==> src/rtl/control_sequencer.sv <==
// rtl/control_sequencer.sv - instruction fetch/decode/exec sequencer driving the two-register ALU datapath
module control_sequencer #(
    parameter int OPCODE_W = 7,
    parameter int DATA_W   = 8,
    parameter int PC_W     = 8
) (
    input  logic                       clk,
    input  logic                       rst,
    input  logic                       en,
    input  logic [OPCODE_W+DATA_W-1:0] im_data,
    input  logic                       alu_z,
    input  logic                       alu_n,
    input  logic                       alu_c,
    output logic [PC_W-1:0]            pc,
    output logic                       lRegA,
    output logic                       lRegB,
    output logic                       sMuxA,
    output logic [1:0]                 sMuxB,
    output logic [2:0]                 sAlu,
    output logic [DATA_W-1:0]          lit,
    output logic                       halt,
    output logic                       illegal
);

    localparam int IW = OPCODE_W + DATA_W;

    typedef enum logic [1:0] {
        S_FETCH  = 2'd0,
        S_DECODE = 2'd1,
        S_EXEC   = 2'd2,
        S_HALT   = 2'd3
    } state_t;

    state_t            state;
    logic [IW-1:0]     ir;
    logic              st_z, st_n, st_c;
    // Decoded control word {lRegA, lRegB, sMuxA, sMuxB[1:0], sAlu[2:0], illegal}
    logic [8:0]        cw_q;
    logic [8:0]        dec;
    logic [OPCODE_W-1:0] d_op;
    logic [OPCODE_W-1:0] x_op;
    logic              taken;
    logic              upd_status;
    logic              is_halt;
    logic              active;

    function automatic logic [8:0] cw(input logic la, input logic lb, input logic sa,
                                      input logic [1:0] sb, input logic [2:0] alu);
        return {la, lb, sa, sb, alu, 1'b0};
    endfunction

    // Decode the ROM word arriving in DECODE; muxA=1 selects zero so MOVs are 0+operand
    always_comb begin
        d_op = im_data[IW-1 -: OPCODE_W];
        dec  = '0;
        if (d_op != '1) begin
            case (int'(d_op))
                'h00: dec = cw(1'b1, 1'b0, 1'b1, 2'b00, 3'b000); // MOV A,B
                'h01: dec = cw(1'b0, 1'b1, 1'b1, 2'b10, 3'b000); // MOV B,A
                'h02: dec = cw(1'b1, 1'b0, 1'b1, 2'b01, 3'b000); // MOV A,Lit
                'h03: dec = cw(1'b0, 1'b1, 1'b1, 2'b01, 3'b000); // MOV B,Lit
                'h04: dec = cw(1'b1, 1'b0, 1'b0, 2'b00, 3'b000); // ADD A,B
                'h05: dec = cw(1'b0, 1'b1, 1'b0, 2'b00, 3'b000); // ADD B,A
                'h06: dec = cw(1'b1, 1'b0, 1'b0, 2'b01, 3'b000); // ADD A,Lit
                'h07: dec = cw(1'b1, 1'b0, 1'b0, 2'b00, 3'b001); // SUB A,B
                'h08: dec = cw(1'b0, 1'b1, 1'b0, 2'b00, 3'b001); // SUB B,A
                'h09: dec = cw(1'b1, 1'b0, 1'b0, 2'b01, 3'b001); // SUB A,Lit
                'h0A: dec = cw(1'b1, 1'b0, 1'b0, 2'b00, 3'b010); // AND A,B
                'h0B: dec = cw(1'b0, 1'b1, 1'b0, 2'b00, 3'b010); // AND B,A
                'h0C: dec = cw(1'b1, 1'b0, 1'b0, 2'b01, 3'b010); // AND A,Lit
                'h0D: dec = cw(1'b1, 1'b0, 1'b0, 2'b00, 3'b011); // OR A,B
                'h0E: dec = cw(1'b0, 1'b1, 1'b0, 2'b00, 3'b011); // OR B,A
                'h0F: dec = cw(1'b1, 1'b0, 1'b0, 2'b01, 3'b011); // OR A,Lit
                'h10: dec = cw(1'b1, 1'b0, 1'b0, 2'b00, 3'b100); // NOT A
                'h11: dec = cw(1'b0, 1'b1, 1'b0, 2'b00, 3'b100); // NOT B,A
                'h12: dec = cw(1'b1, 1'b0, 1'b0, 2'b00, 3'b101); // XOR A,B
                'h13: dec = cw(1'b0, 1'b1, 1'b0, 2'b00, 3'b101); // XOR B,A
                'h14: dec = cw(1'b1, 1'b0, 1'b0, 2'b01, 3'b101); // XOR A,Lit
                'h15: dec = cw(1'b1, 1'b0, 1'b0, 2'b00, 3'b110); // SHL A
                'h16: dec = cw(1'b0, 1'b1, 1'b0, 2'b00, 3'b110); // SHL B,A
                'h17: dec = cw(1'b1, 1'b0, 1'b0, 2'b00, 3'b111); // SHR A
                'h18: dec = cw(1'b0, 1'b1, 1'b0, 2'b00, 3'b111); // SHR B,A
                'h19: dec = cw(1'b0, 1'b0, 1'b0, 2'b00, 3'b001); // CMP A,B
                'h1A: dec = cw(1'b0, 1'b0, 1'b0, 2'b01, 3'b001); // CMP A,Lit
                'h1B, 'h1C, 'h1D, 'h1E, 'h1F,
                'h20, 'h21, 'h22, 'h23: dec = '0;                // jumps, NOP
                default: dec = 9'b0_0000_0001;                   // undefined opcode
            endcase
        end
    end

    // Branch condition and status-update qualification for the instruction in ir
    always_comb begin
        x_op       = ir[IW-1 -: OPCODE_W];
        is_halt    = (x_op == '1);
        upd_status = (x_op <= OPCODE_W'(26));
        taken      = 1'b0;
        case (int'(x_op))
            'h1B: taken = 1'b1;
            'h1C: taken = st_z;
            'h1D: taken = !st_z;
            'h1E: taken = !st_z && !st_n;
            'h1F: taken = !st_n;
            'h20: taken = st_n;
            'h21: taken = st_z || st_n;
            'h22: taken = st_c;
            default: taken = 1'b0;
        endcase
    end

    // Sequencer state, pc, ir, decoded word and status register
    always_ff @(posedge clk) begin
        if (rst) begin
            state <= S_FETCH;
            pc    <= '0;
            ir    <= '0;
            cw_q  <= '0;
            st_z  <= 1'b0;
            st_n  <= 1'b0;
            st_c  <= 1'b0;
        end else if (en) begin
            case (state)
                S_FETCH:  state <= S_DECODE;
                S_DECODE: begin
                    ir    <= im_data;
                    cw_q  <= dec;
                    state <= S_EXEC;
                end
                S_EXEC: begin
                    if (is_halt) begin
                        state <= S_HALT;
                    end else begin
                        pc    <= taken ? PC_W'(ir[DATA_W-1:0]) : pc + 1'b1;
                        state <= S_FETCH;
                        if (upd_status) begin
                            st_z <= alu_z;
                            st_n <= alu_n;
                            st_c <= alu_c;
                        end
                    end
                end
                default:  state <= S_HALT;
            endcase
        end
    end

    // Controls only reach the datapath in an enabled, non-reset EXEC cycle
    always_comb begin
        active  = !rst && en && (state == S_EXEC);
        lRegA   = active & cw_q[8];
        lRegB   = active & cw_q[7];
        sMuxA   = active & cw_q[6];
        sMuxB   = active ? cw_q[5:4] : 2'b00;
        sAlu    = active ? cw_q[3:1] : 3'b000;
        illegal = active & cw_q[0];
        lit     = active ? ir[DATA_W-1:0] : '0;
        halt    = !rst && (state == S_HALT);
    end

endmodule

==> config.mk <==
export PLATFORM = asap7
export DESIGN_NAME = control_sequencer
export DESIGN_NICKNAME = d
export VERILOG_FILES = /design/src/rtl/control_sequencer.sv
export SDC_FILE = /design/constraint.sdc
export NUM_CORES = 1
export LEC_CHECK = 0
export BUFFER_PORTS_ARGS = -buffer_cell BUFx2_ASAP7_75t_R
export CORE_MARGIN = 3
export CORE_UTILIZATION = 23
export CORNER = TC
export CTS_BUF_LIST = BUFx2_ASAP7_75t_R BUFx4_ASAP7_75t_R BUFx8_ASAP7_75t_R
export DETAILED_ROUTE_END_ITERATION = 8
export GPL_TIMING_DRIVEN = 0
export SYNTH_ARGS = -nofsm -noshare
export SYNTH_HDL_FRONTEND = slang
export SYNTH_SLANG_ARGS = --single-unit
==> constraint.sdc <==
# times in ps, capacitances in fF
create_clock -name clk -period 320 [get_ports clk]
set_clock_uncertainty 15 [all_clocks]
set_input_delay 48 -clock clk [delete_from_list [all_inputs] [get_ports clk]]
set_output_delay 48 -clock clk [all_outputs]
set_load 2 [all_outputs]
# After elaboration in Yosys (flattened, before gate mapping)

Memory sizes are Yosys's and may differ from the RTL's.
Cells that the tools add are included.

Add/sub/neg operators: 1
$lt $le $gt $ge: 1
Equal/unequal tests: 13
Muxes and demuxes: 9
Bitwise gates (word level): 5
Reduce and logical (&&, ||, !) cells: 12

Operators with widths:

| operator                                                                         | count |
|---|---|
| 7-bit by 5-bit equality test with 1-bit output, second input constant            | 5 |
| 7-bit by 6-bit equality test with 1-bit output, second input constant            | 3 |
| 9-bit two-way mux                                                                | 2 |
| 8-bit two-way mux                                                                | 2 |
| 8-bit by 1-bit adder with 8-bit output, second input constant                    | 1 |
| 1-bit case mux with 8 select lines                                               | 1 |
| 7-bit equality test, second input constant                                       | 1 |
| 7-bit by 5-bit less-or-equal comparator with 1-bit output, second input constant | 1 |
| 7-bit inequality test, second input constant                                     | 1 |
| 2-bit case mux with 3 select lines                                               | 1 |
| 1-bit bitwise AND                                                                | 4 |
| 2-bit equality test, second input constant                                       | 2 |
| 1-bit logical AND                                                                | 4 |
| 2-bit two-way mux                                                                | 2 |
| 4-bit AND reduction                                                              | 1 |
| 1-bit zero test                                                                  | 3 |
| 3-bit two-way mux                                                                | 1 |
| 3-bit AND reduction                                                              | 1 |
| 2-bit by 1-bit equality test with 1-bit output, second input constant            | 1 |
| 2-bit zero test                                                                  | 1 |
| 2-bit AND reduction                                                              | 1 |
| 1-bit logical OR                                                                 | 1 |
| 1-bit inverter                                                                   | 1 |

Register bits after elaboration: 37
Bits in read-only memories: 576
Input bits: 21
Output and inout port bits: 26
Word-level logic and storage cells: 49
Memories: 1

Memories:

| name            | words | width | read ports | clocked after Yosys merged registers in | write ports | line | source |
|---|---|---|---|---|---|---|---|
| (no name shown) | 64    | 9     | 1          | 0                                       | 0           | 57   | `case (int'(d_op))` |

# Longest topological paths before layout

Gate-level depths: netlist of the first run.

Word-level depth: 4
Gate-level depth with buffers: 8
Gate-level depth less buffers: 7

# Worst setup path before layout of the first run

No wires, ideal clock.

Path type: reg2reg
From: register ir[9]
To: register pc[0]
Arrival: 262.8 ps
Data required time: 285.2 ps
Slack: 22.5 ps
Cell stages (with the launch flop): 7
Path buffers: 1
Cell sequence: DFFHQNx1 -> OR4x1 -> OR4x2 -> NAND2x2 -> BUFx6f -> AND2x2 -> OA31x2

Word-level cells in the longest chain between the ends: 3

Ends and longest elaborated chain:

| what                                                                         | line | source |
|---|---|---|
| start: declaration                                                           | 35   | `logic [IW-1:0] ir;` |
| start signal: assignment                                                     | 125  | `ir <= im_data;` |
| 7-bit by 6-bit equality test with 1-bit output, or another cell as far along | 98   | `case (int'(x_op))` |
| 1-bit case mux with 8 select lines / 1-bit inverter (equally long branches)  | -    |  |
| 8-bit two-way mux / 3-bit AND reduction (equally long branches)              | -    |  |
| end signal: assignment                                                       | 133  | `pc <= taken ? PC_W'(ir[DATA_W-1:0]) : pc + 1'b1;` |
| end: declaration                                                             | 14   | `output logic [PC_W-1:0] pc,` |

Several ways; a longest one is shown, not always the timed one.
A chain may end at the register's enable or synchronous reset.

# Final worst setup path of the first run

From: register ir[13]
To: register pc[0]

Same word-level chain as after synthesis.

==> results of run 1 <==
[registers in the layout, summed over array words and instances (netlist names)]
| signal | flops |
|---|---|
| cw_q | 9 |
| ir | 15 |
| state | 2 |
| st_c | 1 |
| pc | 8 |
| st_z | 1 |
| st_n | 1 |
[report_power, final]
group          switching, mW  internal (mW)  leakage, nW  total [mW]
sequential           0.00674          0.146         8.19       0.153
clock                 0.0528         0.0332        0.904      0.0860
combinational         0.0311         0.0283         28.1      0.0595
[worst min path at each step]
stage | end | slack [ps] | depth (start not counted)
detailed placement | cw_q[5]$_SDFFE_PP0P_ | 39 | 1
global route | ir[6]$_SDFFE_PP0P_ | 2 | 2
global placement | cw_q[5]$_SDFFE_PP0P_ | 39 | 1
floorplan | cw_q[5]$_SDFFE_PP0P_ | 37 | 1
CTS | st_z$_SDFFE_PP0P_ | 4 | 2
finish | st_n$_SDFFE_PP0P_ | 5 | 2
[metrics by stage]
stage	setup slack, ps	cells	cell area [sq um]	hold WS, ps
after floorplan	22.47	276	33.21	37.01
after global placement	4.737	406	38.93	38.54
after detailed placement	5.078	406	38.93	38.62
after CTS	2.816	417	40.14	4.096
after global routing	1.644	422	40.66	2.282
final	8.803	422	40.66	4.658
[logic make-up after synthesis]
| kind of cell | share of synthesized area, % |
|---|---|
| flip-flops | 32.48 |
| AND/OR/NAND/NOR | 28.93 |
| XOR/XNOR | 0.4829 |
| AO/OA/AOI/OAI | 30.25 |
| buffers and inverters | 7.858 |
[critical path, cell delays in order (launching register included)]
cell and delay, ps:
DFFHQNx1 71, OR4x1 43, OR4x2 57, NAND2x2 32
BUFx6f 31, AND2x2 24, OA31x2 27
[timing repair]
| action | in CTS | in global routing |
|---|---|---|
| endpoints found under the setup margin | 17 | 11 |
| resized for setup | 8 | 1 |
| setup buffers | 2 | 5 |
| pin swaps | 0 | 1 |
| gates cloned | 1 | 0 |
| hold endpoints to repair | 0 | 0 |
[metal layers]
layer	global-route usage (%)	vias up	part of all wire (%)	routed length (um)
M7	0	-	0	0
M6	0	0	0	0
M5	0.9031	0	4.4	38
M4	2.256	31	12	104
M3	5.667	129	43	374
M2	6.693	1454	40	346
M1	-	1085	-	-
[cell usage after synthesis]
library cell | n | area, sq um
OAI21x1 | 2 | 0.2333
NAND2x1 | 20 | 1.750
AND4x1 | 1 | 0.1021
AOI22x1 | 3 | 0.4374
OR2x2 | 8 | 0.6998
AND3x1 | 17 | 1.487
NOR3x1 | 1 | 0.1604
BUFx6f | 1 | 0.1458
AOI211x1 | 5 | 0.8748
AO21x1 | 25 | 2.187
OR4x2 | 4 | 0.4666
AO221x1 | 2 | 0.2916
OA33x2 | 2 | 0.2916
INVx1 | 29 | 1.268
OA31x2 | 1 | 0.2187
XNOR2x2 | 1 | 0.1604
OA211x2 | 25 | 2.916
AOI21x1 | 8 | 0.9331
OA21x2 | 8 | 0.8165
OR2x6 | 1 | 0.1750
OR4x1 | 3 | 0.3062
OR3x1 | 11 | 0.9623
OR5x1 | 1 | 0.1166
NAND2x2 | 1 | 0.1458
BUFx2 | 14 | 1.021
NOR2x1 | 30 | 2.624
BUFx3 | 2 | 0.1750
DFFHQNx1 | 37 | 10.79
AO32x1 | 1 | 0.1166
AND2x2 | 7 | 0.6124
OAI22x1 | 5 | 0.7290
[final cells by class]
type                    instances  area, sq um
inverters                      29        1.268
clock buffers                   5       0.5103
well taps                      86        2.508
multi-input cells             193        19.81
flip-flops and latches         37        10.79
plain buffers                  17        1.487
fillers                       667        98.52
clock inverters                 3       0.2624
repair buffers                 52        4.024
==> impl_results.md, run 1 <==
- Status: finished clean
- # port buffers: 44
- Drt drc: 0
- Placer Congestion: 0.5303
- Minimum clock period: 311.2 ps
- Crit path capture: pc[0]$_SDFFE_PP0P_
- Syn Area/Cell: 0.1203 sq um
- Initial Utilization: 23.86%
- Area of the core: 139.2 sq um
- Clk Latency, worst-skew pair: 57 ps
- All-Layer GR Usage: under 10%
- Layout area overhead: 22.43%
- Critical Path RT: 354 ps
- H-tree Lvls: 2
- Worst setup EP type: register
- # hold bufs at CTS: 0
- RSZ-0062 raised after global routing: false
- CTS root buf: BUFx4
- Critical path fanouts, max: 10
- Mapped Cells: 276
- Max-Slew Margin vs Limit: 70.91%
- Post-DRT Antenna Nets: 0
- Worst Reg-to-Reg Cells: 6
- Full die area: 324.6 sq um
- Setup violators final: 0
- Pwr/cell area: 7330 nW/um^2
- Hold Fails Final Rpt: 0
- Die Ht: about 18 um
- Post-synthesis register bit count: 37
- WL/cell: ~2.0 um
- Pin count of the biggest net entering global routing: 14
- Die W: 18.02 um
- Reg-to-reg startpoint: ir[13]$_SDFFE_PP0P_
- DR pass1 iterations: 4
- Netlist area before placement: 33.21 sq um
- DP HPWL: 687.7 um
- Core Rows: 43
- Worst hold path type: in2reg
- Static Leak: between 30 and 40 nW
- DR vias/cell: 6.396
- Reg clk slew, reported paths: 26 ps
- Syn Nets: 297
- TritonCTS clock tree: done
- Crit path from: ir[13]$_SDFFE_PP0P_
- Worst-Margin Slew: just over 90 ps
- I/O Pins: 47
- Final #Nets: ~360
- Most frequent cells in the layout: BUFx2 (56), DFFHQNx1 (37), NOR2x1 (30), INVx1 (29)
- Grt total ovfl: 0
- Seq/Total Area, Yosys: 32.48%
- TNS Setup: 0 ps
- Most common cell after layout, fill and taps aside: BUFx2
- FF-to-FF End: pc[0]$_SDFFE_PP0P_
- Inserted Diodes: 0
- Ys Warns: 1
- Max-slew violation count: 0
- Final Cycle Share: 97.25%
- Util after Layout: 29.22%
- Vias in the first global route: ~2500
- Crit start category: register
- F_max: 3213 MHz
- Worst Path Arrival: 345 ps
- Min-delay src: alu_n
- 1st-iter DRT viols: 84
- Pwr Total: 0.2981 mW
- Peak VDD IR: 2214 uV
- Max_cap viols: 0
- Yosys cell types: 31
- R2r setup slk: 9 ps
- Inserted Clock Buffers: 5
- Clock Tree Buf Depth: 2
- CTS sink count: 37
- WL final: 863 um
- Crit Path Class: reg2reg
- Via count: 2699
- First-pass GRT wire length: 1320 um
- Share of layout cells above drive strength 1: 40.18%
Note: power is estimated with default switching activity, not from simulation.
==> inputs of run 2 (changes only) <==
ABC_CLOCK_PERIOD_IN_PS = 320   (was not set)
CORE_ASPECT_RATIO = 0.5   (was not set)
==> impl_results.md, run 2 (synthesis results as in run 1) <==
- Die W: 22.99 um (+28%)
- # port buffers: 44 (unchanged)
- WL final: 843 um (-2.3%)
- Fillers: 638 (-4.3%)
- Top flop regs: ir: 15 flops, cw_q: 9 flops, pc: 8 flops
- H-tree Lvls: 2 (unchanged)
- CTS root buf: BUFx4
- Max_cap viols: 0 (unchanged)
- Hold path depth: 2 (unchanged)
- TNS Setup: 0 ps (unchanged)
- Initial Utilization: 24.18% (+0.32 points)
- Reg clk slew, reported paths: 26 ps (about the same)
- Area of the core: 137.3 sq um (-1.3%)
- Design area: 40.21 sq um (-1.1%)
- Die Ht: 14.50 um (-20%)
- Post-DRT Antenna Nets: 0 (unchanged)
- Util after Layout: 29.28% (+0.062 points)
- RSZ-0062 raised after global routing: false
- Layout area overhead: 21.07%
- Max reg flops: 15 (unchanged)
- Crit start category: register
- Post-Layout Cell Count: 398 (-5.7%)
- Clock Tree Buf Depth: 2 (unchanged)
- Placer Congestion: 0.5301 (about the same)
- Most common cell after layout, fill and taps aside: BUFx2
- I/O Pins: 47 (unchanged)
- Worst Reg-to-Reg Cells: 6 (unchanged)
- Core Rows: 30 (-30%)
- Worst hold path type: in2reg
- Minimum clock period: 311.9 ps (+0.6559 ps)
- Critical path fanouts, max: 10 (unchanged)
- Grt total ovfl: 0 (unchanged)
- Static Leak: 37.89 nW (+1.7%)
- Inserted Diodes: 0 (unchanged)
- Crit Path Class: reg2reg
- Max-slew violation count: 0 (unchanged)
- Hold Fails Final Rpt: 0 (unchanged)
- Via count: 2710 (+0.41%)
- Final #Nets: 358 (+0.56%)
- Worst Path Arrival: 344 ps (about the same)
- DR vias/cell: 6.809 (+6.5%)
- All-Layer GR Usage: 3.004% (-0.15 points)
- Register Area: 10.79 sq um (unchanged)
- Worst setup EP type: register
- TritonCTS clock tree: done
- Worst-Margin Slew: 95.54 ps (+2.457 ps)
- Pin count of the biggest net entering global routing: 13 (-1)
- Clk Latency, worst-skew pair: 56 ps (about the same)
- Most frequent cells in the layout: BUFx2 (56), DFFHQNx1 (37), NOR2x1 (30), INVx1 (29)
- Final Cycle Share: 97.45% (+0.20 points)
- F_max: 3207 MHz (-0.21%)
- Peak VDD IR: 1883 uV (-15%)
- Max-Slew Margin vs Limit: 70.14% (-0.77 points)
- Largest Register: ir
- CTS sink count: 37 (unchanged)
- Post-DP Area: 38.17 sq um (-1.9%)
- Drt drc: 0 (unchanged)
- Setup violators final: 0 (unchanged)
- DP HPWL: 666.3 um (-3.1%)
- Share of layout cells above drive strength 1: 40.53% (+0.35 points)
- First-pass GRT wire length: 1281 um (-3.0%)
- Pwr/cell area: 7561 nW/um^2 (+3.2%)
- Inserted Clock Buffers: 5 (unchanged)
- WL/cell: 2.118 um (+3.6%)
- Status: finished clean
- Dpl cells: 380 (-6.4%)
- Vias in the first global route: 2467 (-2.5%)
- Critical Path RT: 352 ps (about the same)
- Area of the multi-input gates: 19.81 sq um (unchanged)
- DR pass1 iterations: 3 (-1)
- Full die area: 333.3 sq um (+2.7%)
- 1st-iter DRT viols: 101 (+20%)
-- run 2: cell types whose count changed in the layout (fill, tap and decap cells not counted), sizes merged --
cell,previous run,this run
INV,32,31
BUF,74,77
-- run 2: report_power, final --
part	total [mW]	leakage, nW	switching [mW]	internal [mW]
Combinational	0.0601	28.7	0.0312	0.0289
Clock	0.0915	1.01	0.0500	0.0415
Sequential	0.152	8.19	0.00657	0.146
Total	0.304	37.9	0.0878	0.216
-- run 2: critical path, stage by stage (launching register included) --
cell	delay (ps)
DFFHQNx1	71
OR4x1	43
OR4x2	58
NAND2x2	33
BUFx6f	31
AND2x2	24
OA31x2	27
-- run 2: timing repair --
| item | in CTS | in global routing |
|---|---|---|
| gates resized for setup | 7 | 0 |
| endpoints found under the setup margin | 17 | 11 |
| setup buffers | 2 | 8 |
| pin swaps | 0 | 1 |
| hold buffers | 0 | 0 |
-- run 2: worst paths after layout --
check                  startpoint                    to  slack [ps]
max            ir[9]$_SDFFE_PP0P_    pc[0]$_SDFFE_PP0P_           8
min reg2reg  cw_q[5]$_SDFFE_PP0P_  cw_q[5]$_SDFFE_PP0P_          38
max reg2reg    ir[9]$_SDFFE_PP0P_    pc[0]$_SDFFE_PP0P_           8
min                    im_data[4]    ir[4]$_SDFFE_PP0P_           5
-- run 2: metal layers --
metal | vias to the layer above | global-route usage [%] | wire length (um)
M1 | 1089 | - | -
M5 | 0 | 1.888 | 76
M3 | 118 | 5.880 | 403
M7 | - | 0 | 0
M4 | 47 | 0.8181 | 46
M2 | 1456 | 6.064 | 317
M6 | 0 | 0 | 0
-- run 2: final cells by class --
type / instances / share of cell area, %
multi-input cells: 193 / 49.27
clock inverters: 2 / 0.3988
plain buffers: 17 / 3.988
inverters: 29 / 3.154
flip-flops and latches: 37 / 26.83
repair buffers: 54 / 10.30
clock buffers: 6 / 1.704
well taps: 60 / 4.351
-- run 2: through the flow --
stage,worst slack [ps],hold WS [ps],power (mW)
finish,8.147,5.097,0.3040
global route,1.131,2.460,0.3142
CTS,2.951,4.035,0.3050
detailed placement,3.978,38.78,0.2155
global placement,4.337,38.70,0.2155
floorplan,22.47,37.01,0.2031
==> inputs of run 3 (changes only) <==
MAX_ROUTING_LAYER = M5   (was not set)
==> impl_results.md, run 3 (synthesis results as in run 1) <==
- Crit Path Class: reg2reg
- Crit-path cells: OR4x1 > OR4x2 > NAND2x2 > BUFx6f > AND2x2 > OA31x2
- DR vias/cell: 6.788 (-0.31%)
- Inserted Clock Buffers: 5 (unchanged)
- Clk Latency, worst-skew pair: 57 ps (about the same)
- Post-DRT Antenna Nets: 0 (unchanged)
- Final #Nets: 356 (-0.56%)
- Worst Path Arrival: 341 ps (-3 ps)
- Final setup margin: 9.011 ps (+0.8645 ps)
- Pwr/cell area: 7587 nW/um^2 (+0.34%)
- H-tree Lvls: 2 (unchanged)
- Inserted Diodes: 0 (unchanged)
- Hold path depth: 2 (unchanged)
- WL/cell: 2.121 um (+0.15%)
- CTS root buf: BUFx4
- 1st-iter DRT viols: 134 (+33%)
- First-pass GRT wire length: 1287 um (+0.47%)
- Die W: 22.99 um (unchanged)
- Critical Path RT: 350 ps (-2 ps)
- Max_cap viols: 0 (unchanged)
- Peak VDD IR: 1882 uV (about the same)
- I/O Pins: 47 (unchanged)
- Static Leak: 37.54 nW (-0.91%)
- Final Hold Slack: 4.532 ps (-0.5651 ps)
- # hold bufs at CTS: 0 (unchanged)
- Most common cell after layout, fill and taps aside: BUFx2
- Max reg flops: 15 (unchanged)
- Reg clk slew, reported paths: 27 ps (about the same)
- Setup violators final: 0 (unchanged)
- TritonCTS clock tree: done
- Area of the core: 137.3 sq um (unchanged)
- WL final: 840 um (-0.36%)
- Pin count of the biggest net entering global routing: 13 (unchanged)
- Minimum clock period: 311.0 ps (-0.8645 ps)
- Share of layout cells above drive strength 1: 40.18% (-0.35 points)
- Most frequent cells in the layout: BUFx2 (56), DFFHQNx1 (37), NOR2x1 (30), INVx1 (29)
- Worst-Margin Slew: 94.88 ps (-0.6643 ps)
- DP HPWL: 666.3 um (unchanged)
- Placer Congestion: 0.5641 (+6.4%)
- Design area: 40.04 sq um (-0.43%)
- Full die area: 333.3 sq um (unchanged)
- Pre-CTS setup slack: 3.919 ps (-0.05906 ps)
- Initial Utilization: 24.18% (unchanged)
- Via count: 2688 (-0.81%)
- WL M4: 39 um (-15%)
- Max-Slew Margin vs Limit: 70.35% (+0.21 points)
- # port buffers: 44 (unchanged)
- All-Layer GR Usage: 3.905% (+0.90 points)
- Vias in the first global route: 2441 (-1.1%)
- Final Cycle Share: 97.18% (-0.27 points)
- Crit start category: register
- Worst Reg-to-Reg Cells: 6 (unchanged)
- Critical path fanouts, max: 10 (unchanged)
- Hold Fails Final Rpt: 0 (unchanged)
- TNS Setup: 0 ps (unchanged)
- M3 WL: 423 um (+5.0%)
- CTS sink count: 37 (unchanged)
- Layout area overhead: 20.55%
- Worst path slowest cell: DFFHQNx1
- Worst hold path type: in2reg
- Core Rows: 30 (unchanged)
- Status: finished clean
- Max-slew violation count: 0 (unchanged)
- Worst setup EP type: register
- Top flop regs: ir: 15 flops, cw_q: 9 flops, pc: 8 flops
- Wl on M2: 322 um (+1.6%)
- Max stage delay on crit path: 70 ps (about the same)
- DR pass1 iterations: 3 (unchanged)
- Drt drc: 0 (unchanged)
- F_max: 3216 MHz (+0.28%)
- Die Ht: 14.50 um (unchanged)
- Grt total ovfl: 0 (unchanged)
- Post-DP Area: 38.17 sq um (unchanged)
- Largest Register: ir
- RSZ-0062 raised after global routing: false
- Clock Tree Buf Depth: 2 (unchanged)
==> run 3: changes by cell type in the layout (fill, tap and decap cells not counted) <==
cell and change:
BUFx3 -2
==> run 3: per-stage QoR <==
step	utilization (%)	instances	total power, mW
floorplan	-	276	0.2031
global placement	27.79	380	0.2155
detailed placement	27.79	380	0.2155
CTS	28.73	390	0.3050
global route	29.15	396	0.3136
finish	29.15	396	0.3037
==> run 3: worst paths after layout <==
check / startpoint / endpoint / slack, ps
min reg2reg: cw_q[5]$_SDFFE_PP0P_ / cw_q[5]$_SDFFE_PP0P_ / 38
max: ir[13]$_SDFFE_PP0P_ / pc[0]$_SDFFE_PP0P_ / 9
max reg2reg: ir[13]$_SDFFE_PP0P_ / pc[0]$_SDFFE_PP0P_ / 9
min: im_data[5] / ir[5]$_SDFFE_PP0P_ / 5
==> run 3: cell type report <==
| class | instances | area (sq um) |
|---|---|---|
| clock buffer | 6 | 0.6853 |
| fill | 638 | 97.31 |
| clock inverter | 2 | 0.1604 |
| sequential | 37 | 10.79 |
| buffer | 17 | 1.604 |
| timing repair buffer | 52 | 3.966 |
| tap | 60 | 1.750 |
| inverter | 29 | 1.268 |
| multi-input combinational | 193 | 19.81 |
==> run 3: layer usage <==
layer,vias up,track usage [%],share of wire (%)
M1,1085,-,-
M2,1448,6.144,38
M3,106,6.193,50
M5,0,1.419,6.5
M7,-,-,0
M6,0,-,0
M4,49,0.7835,4.6
==> run 3: timing repair <==
item / in CTS / in global routing
pin swaps: 0 / 1
gates resized for setup: 7 / 0
setup endpoints to repair: 17 / 11
setup buffers: 2 / 6
==> run 3: power by group <==
part           switching, mW  leakage [nW]  internal, mW
logic                 0.0308          28.3        0.0283
clock network         0.0505          1.01        0.0415
registers            0.00675          8.19         0.146
total                 0.0881          37.5         0.216
==> run 3: critical path: cells and delay by family, from the launching register on <==
family	cells	cell delay (ps)
and+or+nand+nor	4	155
DFF	1	70
buffers and inverters	1	31
AOI/OAI and AO/OA	1	27
